<file path="src/rtl/regfile_seq_ctrl.sv">
`default_nettype none
// ============================================================================
// Module      : regfile_seq_ctrl
// Description : Instruction-ROM micro-sequencer mastering a 4x8 register file
//               write port and steering its read selects and the ALU op.
//               Optional macro SINGLE_STEP_EN adds a step input gating FETCH.
// Revision    : 1.0 - initial release
// ============================================================================
module regfile_seq_ctrl #(
  parameter int unsigned PC_W     = 8,
  parameter int unsigned RESET_PC = 0
) (
  input  logic            clk,
  input  logic            rst,
  input  logic            start,
`ifdef SINGLE_STEP_EN
  input  logic            step,
`endif
  output logic [PC_W-1:0] rom_addr,
  input  logic [7:0]      rom_data,
  output logic [7:0]      rf_d,
  output logic            rf_we,
  output logic [1:0]      rf_add,
  output logic [1:0]      rf_cha,
  output logic [1:0]      rf_chb,
  input  logic [7:0]      rf_da,
  input  logic [7:0]      alu_y,
  output logic            alu_sub,
  output logic            busy,
  output logic            halted
);

  typedef enum logic [2:0] {
    S_IDLE   = 3'd0,
    S_FETCH  = 3'd1,
    S_DECODE = 3'd2,
    S_IMM    = 3'd3,
    S_EXEC   = 3'd4,
    S_HALT   = 3'd5
  } state_t;

  localparam logic [1:0] C_OP_LDI  = 2'b00;
  localparam logic [1:0] C_OP_ADD  = 2'b01;
  localparam logic [1:0] C_OP_SUB  = 2'b10;
  localparam logic [1:0] C_OP_SPC  = 2'b11;
  localparam logic [1:0] C_SUB_JNZ = 2'b00;
  localparam logic [1:0] C_SUB_JMP = 2'b01;
  localparam logic [1:0] C_SUB_NOP = 2'b10;
  localparam logic [PC_W-1:0] C_RST_PC = RESET_PC[PC_W-1:0];

  state_t            state_q, state_d;
  logic [PC_W-1:0]   pc_q, pc_d;
  logic [7:0]        ir_q, ir_d;
  logic [7:0]        imm_q, imm_d;

  logic [1:0]        w_op, w_rd, w_ra, w_rb;
  logic              w_is_arith, w_is_jnz, w_is_jmp, w_step_ok;
  logic [PC_W-1:0]   w_pc_inc, w_tgt;

  assign w_op       = ir_q[7:6];
  assign w_rd       = ir_q[5:4];
  assign w_ra       = ir_q[3:2];
  assign w_rb       = ir_q[1:0];
  assign w_is_arith = (w_op == C_OP_ADD) || (w_op == C_OP_SUB);
  assign w_is_jnz   = (w_op == C_OP_SPC) && (w_ra == C_SUB_JNZ);
  assign w_is_jmp   = (w_op == C_OP_SPC) && (w_ra == C_SUB_JMP);
  assign w_pc_inc   = pc_q + PC_W'(1);
  assign w_tgt      = rom_data[PC_W-1:0];

`ifdef SINGLE_STEP_EN
  assign w_step_ok = step;
`else
  assign w_step_ok = 1'b1;
`endif

  always_ff @(posedge clk) begin
    if (rst) begin
      state_q <= S_IDLE;
      pc_q    <= C_RST_PC;
      ir_q    <= 8'h00;
      imm_q   <= 8'h00;
    end else begin
      state_q <= state_d;
      pc_q    <= pc_d;
      ir_q    <= ir_d;
      imm_q   <= imm_d;
    end
  end

  always_comb begin
    state_d = state_q;
    pc_d    = pc_q;
    ir_d    = ir_q;
    imm_d   = imm_q;
    case (state_q)
      S_IDLE: begin
        if (start) state_d = S_FETCH;
      end
      S_FETCH: begin
        if (w_step_ok) begin
          ir_d    = rom_data;
          pc_d    = w_pc_inc;
          state_d = S_DECODE;
        end
      end
      S_DECODE: begin
        case (w_op)
          C_OP_LDI: state_d = S_IMM;
          C_OP_ADD,
          C_OP_SUB: state_d = S_EXEC;
          default: begin
            if (w_is_jnz || w_is_jmp) state_d = S_IMM;
            else if (w_ra == C_SUB_NOP) state_d = S_FETCH;
            else state_d = S_HALT;
          end
        endcase
      end
      S_IMM: begin
        // The second byte is consumed here regardless; jumps override the PC.
        pc_d    = w_pc_inc;
        state_d = S_FETCH;
        if (w_op == C_OP_LDI) begin
          imm_d   = rom_data;
          state_d = S_EXEC;
        end else if (w_is_jmp || (w_is_jnz && (rf_da != 8'h00))) begin
          pc_d = w_tgt;
        end
      end
      S_EXEC: begin
        state_d = S_FETCH;
      end
      S_HALT: begin
        if (start) begin
          pc_d    = C_RST_PC;
          state_d = S_FETCH;
        end
      end
      default: begin
        state_d = S_IDLE;
      end
    endcase
  end

  always_comb begin
    rom_addr = pc_q;
    rf_we    = 1'b0;
    rf_add   = 2'b00;
    rf_d     = 8'h00;
    rf_cha   = 2'b00;
    rf_chb   = 2'b00;
    alu_sub  = 1'b0;
    busy     = (state_q == S_FETCH) || (state_q == S_DECODE) ||
               (state_q == S_IMM)   || (state_q == S_EXEC);
    halted   = (state_q == S_HALT);
    if (w_is_arith) begin
      rf_cha  = w_ra;
      rf_chb  = w_rb;
      alu_sub = (w_op == C_OP_SUB);
    end else if ((state_q == S_IMM) && w_is_jnz) begin
      rf_cha = w_rd;
    end
    // Gating with rst keeps a reset cycle from ever committing a write.
    if (state_q == S_EXEC) begin
      rf_we  = !rst;
      rf_add = w_rd;
      rf_d   = (w_op == C_OP_LDI) ? imm_q : alu_y;
    end
  end

endmodule
`default_nettype wire

</file>
<file path="config.mk">
export PLATFORM = asap7
export DESIGN_NAME = regfile_seq_ctrl
export DESIGN_NICKNAME = d
export VERILOG_FILES = /design/src/rtl/regfile_seq_ctrl.sv
export SDC_FILE = /design/constraint.sdc
export NUM_CORES = 1
export LEC_CHECK = 0
export ABC_CLOCK_PERIOD_IN_PS = 564
export CORE_ASPECT_RATIO = 1.25
export CORE_UTILIZATION = 45
export CORNER = TC
export CTS_CLUSTER_DIAMETER = 5
export DETAILED_ROUTE_END_ITERATION = 12
export DONT_BUFFER_PORTS = 1
export GPL_TIMING_DRIVEN = 0
export HOLD_SLACK_MARGIN = 12.0
export MAX_ROUTING_LAYER = M5
export PLACE_DENSITY = 0.73
export SKIP_LAST_GASP = 1
export SYNTH_ARGS = -nofsm -noshare
export SYNTH_HDL_FRONTEND = slang
export SYNTH_SLANG_ARGS = --single-unit
</file>
<file path="constraint.sdc">
# times in ps, capacitances in fF
create_clock -name clk -period 564 [get_ports clk]
set_input_delay 28.2 -clock clk [delete_from_list [all_inputs] [get_ports clk]]
set_output_delay 28.2 -clock clk [all_outputs]
set_load 0.5 [all_outputs]
</file>
==> impl_metrics.json, run 1 <==
{
  "dp_cells": 272,
  "drive_gt1_share_pct": 45.0,
  "synth_cells": 210,
  "final_hold_viol_count": 0,
  "grt_most_used_layer": "M2",
  "io_pins": 53,
  "initial_core_util_pct": 46.8,
  "finClkSkew_ps": 5.50,
  "initialDrtViolationCount": 31,
  "cp_num_buf_inv": 2,
  "cts.path.max_buffers": 2,
  "r2r_start": "state_q[1]$_SDFFE_PP0P_",
  "rsz0062_at_grt": "no",
  "layout_min_cycle_time_ps": 317,
  "synth_ff_type": "DFFHQNx1",
  "grtUsagem4_pct": 2.24,
  "setup_viol": 0,
  "core_area_sq_um": 57.9,
  "globalRoutem3Util_pct": 14.6,
  "synthesis.area_sq_um": 27.1,
  "leakagePower_nw": 30.5,
  "synth-seq-cells": 27,
  "critical-path-top-delay-family": "flip-flops",
  "fp.dieH_microns": 10.7,
  "postCtsSetupBuffers": 0,
  "via_count": 1999,
  "rows": 31,
  "layout.nets": 270,
  "multi_input_comb_area_sq_um": 16.2,
  "critical_path.slowest_cell": "DFFHQNx1",
  "clkTransAtPathRegs_ps": 50,
  "avgRoutedWirePerCell_microns": 1.86,
  "clock_latency_ps": 54,
  "synth.top_cell.area_share_pct": 29.1,
  "worst-path-stages": 5,
  "stdcell_count": 304,
  "antenna_cells": 0,
  "cp_cell_sequence": "INVx1 > AND5x2 > BUFx6f > AND3x1 > AO21x1",
  "finalSetupTns_ps": 0,
  "netlist_top_cells_count": "DFFHQNx1, NAND2x1, OA211x2, INVx1",
  "design.die.area_sq_um": 95.4,
  "nFillCells": 319,
  "crit_path_start": "state_q[1]$_SDFFE_PP0P_",
  "synth.avg_cell_area_sq_um": 0.129,
  "slowest_delay_ps": 81,
  "synth_cell_types": 36,
  "viasPerCell": 6.58,
  "synthTopCellsByArea": "DFFHQNx1, OA211x2, NAND2x1",
  "outcome": "finished clean",
  "crit_end": "rf_cha[0]",
  "reg2reg_depth": 7,
  "hpwl_microns": 420,
  "tightest_slew_ps": 86.0,
  "pwr_density_cell_mw_per_mm2": 5060,
  "grt_pass1_vias": 1950,
  "synth_most_common_cell": "DFFHQNx1",
  "drt_first_pass_iters": 3,
  "grt_pass1_wl_microns": 915,
  "area_growth_pct": 16.6,
  "cap_violations": 0,
  "numClockSinks": 27,
  "synth-async-reset-ratio_pct": 0,
  "cts_tree": "done",
  "yosysSeqAreaShare_pct": 29.1,
  "portBuffers": 0,
  "crit_type": "reg -> out",
  "synth_area_leader_cell": "DFFHQNx1",
  "max_slew_margin_pct": 73.1,
  "start_kind": "flip-flop",
  "cp.required_ps": 536,
  "grt_max_degree": 17,
  "grt_use_m2_pct": 17.0,
  "r2r-end": "ir_q[6]$_SDFFE_PP0P_",
  "r2r_setup_slack_ps": 286,
  "gp_congestion": 0.563,
  "vdd_drop_max_mv": 1.80,
  "ys_warn_count": 1,
  "routed_wl_microns": 564,
  "grt.total_usage_pct": 9.77,
  "overflow": 0,
  "dieWidth_microns": 8.94,
  "maxSlewViolCount": 0,
  "root_buffer": "BUFx2",
  "period_share_pct": 56.1,
  "cp_max_fo": 10,
  "arrival_ps": 288,
  "cp-end-kind": "primary output",
  "ant_nets": 0,
  "post_cts_resized": 0,
  "synth_nets": 237,
  "max_freq_mhz": 3160,
  "cts_made_buffers": 3,
  "regArea_sq_um": 7.87,
  "htree_levels": 1,
  "drc": 0,
  "hp-class": "in -> reg"
}
==> worst min-delay path by stage <==
stage | start | end | slack [ps] | cells past startpoint
floorplan | rom_data[0] | imm_q[0]$_SDFFE_PP0P_ | 48 | 1
global placement | rom_data[2] | ir_q[2]$_SDFFE_PP0P_ | 48 | 1
detailed placement | rom_data[0] | ir_q[0]$_SDFFE_PP0P_ | 48 | 1
CTS | start | state_q[0]$_SDFFE_PP0P_ | 18 | 3
global route | rom_data[1] | imm_q[1]$_SDFFE_PP0P_ | 17 | 3
finish | start | state_q[0]$_SDFFE_PP0P_ | 19 | 3
==> routing by layer <==
metal  vias to the layer above  part of all wire [%]  wire [microns]
M5                           0                   4.3              24
M4                          27                    12              66
M2                        1046                    37             207
M6                           0                     0               0
M7                           -                     0               0
M3                         119                    47             266
M1                         807                     -               -
==> where the power goes <==
part | internal (mW) | switching, mW | leakage (nW)
Clock | 0.0231 | 0.0185 | 0.921
Sequential | 0.0638 | 0.00484 | 5.98
Combinational | 0.0252 | 0.0244 | 23.6
Total | 0.112 | 0.0477 | 30.5
==> worst reg2reg max path, delay by kind of cell, from the launching register on <==
family | cells | stage delay [ps]
flops | 1 | 82
simple gates | 2 | 50
compound gates | 1 | 27
buf+inv | 4 | 111
==> cell usage in the layout (no fill, tap or decap), types with 10 or more instances in the layout <==
cell type and instances:
BUFx2 36, NAND2x1 20, AND3x1 10, AO21x1 16, NOR2x1 12, INVx1 17, OA211x2 18, DFFHQNx1 27
AND2x2 16
==> registers in the layout, indices dropped and copies added (netlist names) <==
| signal | cells |
|---|---|
| imm_q | 8 |
| ir_q | 8 |
| rom_addr | 8 |
| state_q | 3 |
==> final cells by class <==
cell class / instances / share of cell area, %
plain buffers: 19 / 7.06
clock buffers: 4 / 2.08
inverters: 17 / 2.35
multi-input cells: 147 / 51.4
flip-flops and latches: 27 / 24.9
well taps: 62 / 5.72
repair buffers: 28 / 6.46
==> metrics by stage <==
step | cell area (sq um) | power [mW] | util, % | setup slack [ps] | hold WS [ps]
finish | 31.6 | 0.160 | 54.6 | 247 | 18.8
global route | 31.6 | 0.165 | 54.6 | 239 | 17.2
CTS | 31.6 | 0.160 | 54.6 | 247 | 18.2
detailed placement | 28.9 | 0.116 | 49.9 | 307 | 48.1
global placement | 28.9 | 0.116 | 49.9 | 306 | 48.0
floorplan | 27.1 | 0.112 | - | 322 | 47.6
==> cell families (layout without fill, tap and decap cells) <==
| group | count (synthesis) | in the layout | synth area share, % |
|---|---|---|---|
| AND/OR/NAND/NOR | 80 | 80 | 27.9 |
| flip-flops | 27 | 27 | 29.1 |
| buffers and inverters | 36 | 68 | 11.0 |
| AO/OA/AOI/OAI | 62 | 62 | 29.1 |
| XOR/XNOR | 5 | 5 | 2.96 |
==> repair_timing <==
item                                    4_1_cts  5_1_grt
hold endpoints to repair                     26        0
hold buffers                                 28        0
endpoints found under the setup margin        0        0
Note: power is estimated with default switching activity, not from simulation.
==> run 2: changes to the inputs <==
--- a/config.mk
+++ b/config.mk
@@ -5,7 +5,8 @@
 export SDC_FILE = /design/constraint.sdc
 export NUM_CORES = 1
 export LEC_CHECK = 0
-export ABC_CLOCK_PERIOD_IN_PS = 564
+export ABC_AREA = 1
+export ABC_CLOCK_PERIOD_IN_PS = 290
 export CORE_ASPECT_RATIO = 1.25
 export CORE_UTILIZATION = 45
 export CORNER = TC
@@ -15,7 +16,7 @@
 export GPL_TIMING_DRIVEN = 0
 export HOLD_SLACK_MARGIN = 12.0
 export MAX_ROUTING_LAYER = M5
-export PLACE_DENSITY = 0.73
+export PLACE_DENSITY = 0.75
 export SKIP_LAST_GASP = 1
 export SYNTH_ARGS = -nofsm -noshare
 export SYNTH_HDL_FRONTEND = slang
==> constraint.sdc (replaced) <==
# times in ps, capacitances in fF
create_clock -name clk -period 290 [get_ports clk]
set_input_delay 14.5 -clock clk [delete_from_list [all_inputs] [get_ports clk]]
set_output_delay 14.5 -clock clk [all_outputs]
set_load 0.5 [all_outputs]
==> run 2 against run 1 <==
Net effect: hold slack got worse by 0.93 ps; synthesized cell count increased by 6.7%; setup slack got worse by 230 ps; die area decreased by 1.9%; flip-flop and latch count unchanged; first-iteration DRC count increased by 9.7%; sequential share of layout area decreased by 0.64 points; clock-buffer cell count decreased by 1; non-clock buffer count increased by 14; register-to-register slack got worse by 270 ps; total power increased to 3.0 times the previous value; area after synthesis decreased by 2.4%; critical path type unchanged.
==> impl_metrics.json, run 2 <==
{
  "via_count": 2023,
  "post_cts_resized": 0,
  "finClkSkew_ps": 6.57,
  "synth_ff_type": "DFFHQNx1",
  "final_hold_viol_count": 0,
  "design.die.area_sq_um": 93.6,
  "viasPerCell": 5.92,
  "regArea_sq_um": 7.87,
  "finalSetupTns_ps": 0,
  "grt_pass1_wl_microns": 865,
  "reg2reg_depth": 10,
  "cp_max_fo": 9,
  "setup_viol": 0,
  "nFillCells": 334,
  "vdd_drop_max_mv": 3.25,
  "cts_made_buffers": 3,
  "route.m4.wl_microns": 56,
  "clkTransAtPathRegs_ps": 49,
  "core_area_sq_um": 56.9,
  "outcome": "finished clean",
  "ant_nets": 0,
  "dieWidth_microns": 8.86,
  "clock_latency_ps": 55,
  "crit_path_start": "state_q[2]$_SDFFE_PP0P_",
  "drive_gt1_share_pct": 45.4,
  "hp-start": "start",
  "wirelength_m2_microns": 199,
  "cp.required_ps": 276,
  "crit_type": "reg -> out",
  "r2r_setup_slack_ps": 16,
  "numClockSinks": 27,
  "period_share_pct": 95.5,
  "synth_most_common_cell": "INVx1",
  "cap_violations": 0,
  "max_freq_mhz": 3610,
  "mostFrequentLayoutCells": "BUFx2, INVx1, OA21x2, DFFHQNx1, NAND2x1",
  "ys_warn_count": 1,
  "synth_nets": 251,
  "max_slew_margin_pct": 76.5,
  "avgRoutedWirePerCell_microns": 1.51,
  "cts_tree": "done",
  "initialDrtViolationCount": 34,
  "hpwl_microns": 405,
  "grt.total_usage_pct": 9.23,
  "synthesis.area_sq_um": 26.4,
  "fp.dieH_microns": 10.6,
  "root_buffer": "BUFx2",
  "initial_core_util_pct": 46.4,
  "synth_cells": 224,
  "fin_hold_ws_ps": 17.8,
  "drt_first_pass_iters": 2,
  "start_kind": "flip-flop",
  "layout_min_cycle_time_ps": 277,
  "synth_area_leader_cell": "DFFHQNx1",
  "r2r_start": "state_q[0]$_SDFFE_PP0P_",
  "rsz0062_at_grt": "no",
  "synthTopCellsByArea": "DFFHQNx1, OA21x2, AOI21x1",
  "maxSlewViolCount": 0,
  "overflow": 0,
  "synth_cell_types": 28,
  "area_growth_pct": 22.7,
  "grt_max_degree": 18,
  "layout.nets": 308,
  "routed_wl_microns": 517,
  "gp_congestion": 0.558,
  "synth.top_cell.area_share_pct": 29.8,
  "rows": 31,
  "r2r-end": "rom_addr[2]$_SDFFE_PP0P_",
  "netlist_top_cells_count": "INVx1, OA21x2, DFFHQNx1, NAND2x1, AOI21x1",
  "synth-async-reset-ratio_pct": 0,
  "fin_area_sq_um": 32.4,
  "final_common_cell": "BUFx2",
  "drc": 0,
  "arrival_ps": 262,
  "yosysSeqAreaShare_pct": 29.8,
  "hp-class": "in -> reg",
  "multi_input_comb_area_sq_um": 15.5,
  "grt_pass1_vias": 2039,
  "htree_levels": 1,
  "synth-seq-cells": 27,
  "crit_end": "rf_d[3]",
  "cts.path.max_buffers": 2,
  "io_pins": 53,
  "portBuffers": 0,
  "pwr_density_cell_mw_per_mm2": 15000,
  "cp-end-kind": "primary output",
  "m3_length_microns": 244,
  "synth.avg_cell_area_sq_um": 0.118,
  "antenna_cells": 0,
  "tightest_slew_ps": 75.2,
  "leakagePower_nw": 29.9,
  "place_area_sq_um": 28.2
}
run 2: cell count changes after synthesis, sizes merged, moves of 4 or more:
cell    delta
AO21       -4
NOR2       +7
BUF       -10
OA21      +31
INV       +24
AND2      -12
AOI211     -5
OA211     -10
AOI21     +12
OR2        -4
XOR2       +4
AND4       -6
run 2: routing by layer:
| metal | GRT usage [%] | part of all wire (%) | vias to the layer above |
|---|---|---|---|
| M1 | - | - | 843 |
| M2 | 15.4 | 38 | 1048 |
| M3 | 14.7 | 47 | 114 |
| M4 | 2.00 | 11 | 18 |
| M5 | 2.02 | 3.1 | 0 |
| M6 | - | 0 | 0 |
| M7 | - | 0 | - |
run 2: through the flow:
step / utilization, % / setup WS, ps / cells / power [mW]
3_3_place_gp: 49.6 / 48.1 / 286 / 0.404
2_1_floorplan: - / 67.2 / 224 / 0.385
6_report: 56.9 / 13.2 / 342 / 0.485
5_1_grt: 56.9 / 3.93 / 342 / 0.503
4_1_cts: 56.3 / 6.25 / 338 / 0.479
3_5_place_dp: 49.6 / 46.7 / 286 / 0.406
run 2: cell families after synthesis:
group / count (synthesis) / synth area share, %
buffers and inverters: 50 / 11.7
AND/OR/NAND/NOR: 62 / 23.2
AO/OA/AOI/OAI: 79 / 31.7
flip-flops: 27 / 29.8
XOR/XNOR: 6 / 3.64
run 2: layout make-up:
type	instances	area share [%]
Multi-Input combinational cell	147	47.7
Timing Repair Buffer	52	11.9
Tap cell	62	5.58
Buffer	9	3.55
Clock inverter	1	0.360
Inverter	41	6.03
Sequential cell	27	24.3
Clock buffer	3	0.674
run 2: repair_timing:
action	CTS	global route
endpoints found under the hold margin	27	0
setup buffers	0	4
endpoints found under the setup margin	0	10
hold buffers	48	0
run 2: how the worst min path moves through the flow:
| stage | slack (ps) | end | cells past startpoint |
|---|---|---|---|
| finish | 18 | state_q[0]$_SDFFE_PP0P_ | 5 |
| global route | 18 | state_q[0]$_SDFFE_PP0P_ | 5 |
| CTS | 17 | rom_addr[6]$_SDFFE_PP0P_ | 6 |
| detailed placement | 25 | rom_addr[3]$_SDFFE_PP0P_ | 2 |
| global placement | 24 | rom_addr[1]$_SDFFE_PP0P_ | 2 |
| floorplan | 24 | rom_addr[0]$_SDFFE_PP0P_ | 2 |
run 2: worst max-delay path, cell delays in order, from the launching register on:
cell	delay (ps)
DFFHQNx1	80
INVx3	23
AND3x1	27
BUFx2	30
OA21x2	26
OA21x2	21
run 2: power by group:
part | switching, mW | internal, mW | total (mW)
sequential | 0.0234 | 0.155 | 0.178
clock | 0.0376 | 0.0134 | 0.0510
combinational | 0.130 | 0.126 | 0.256
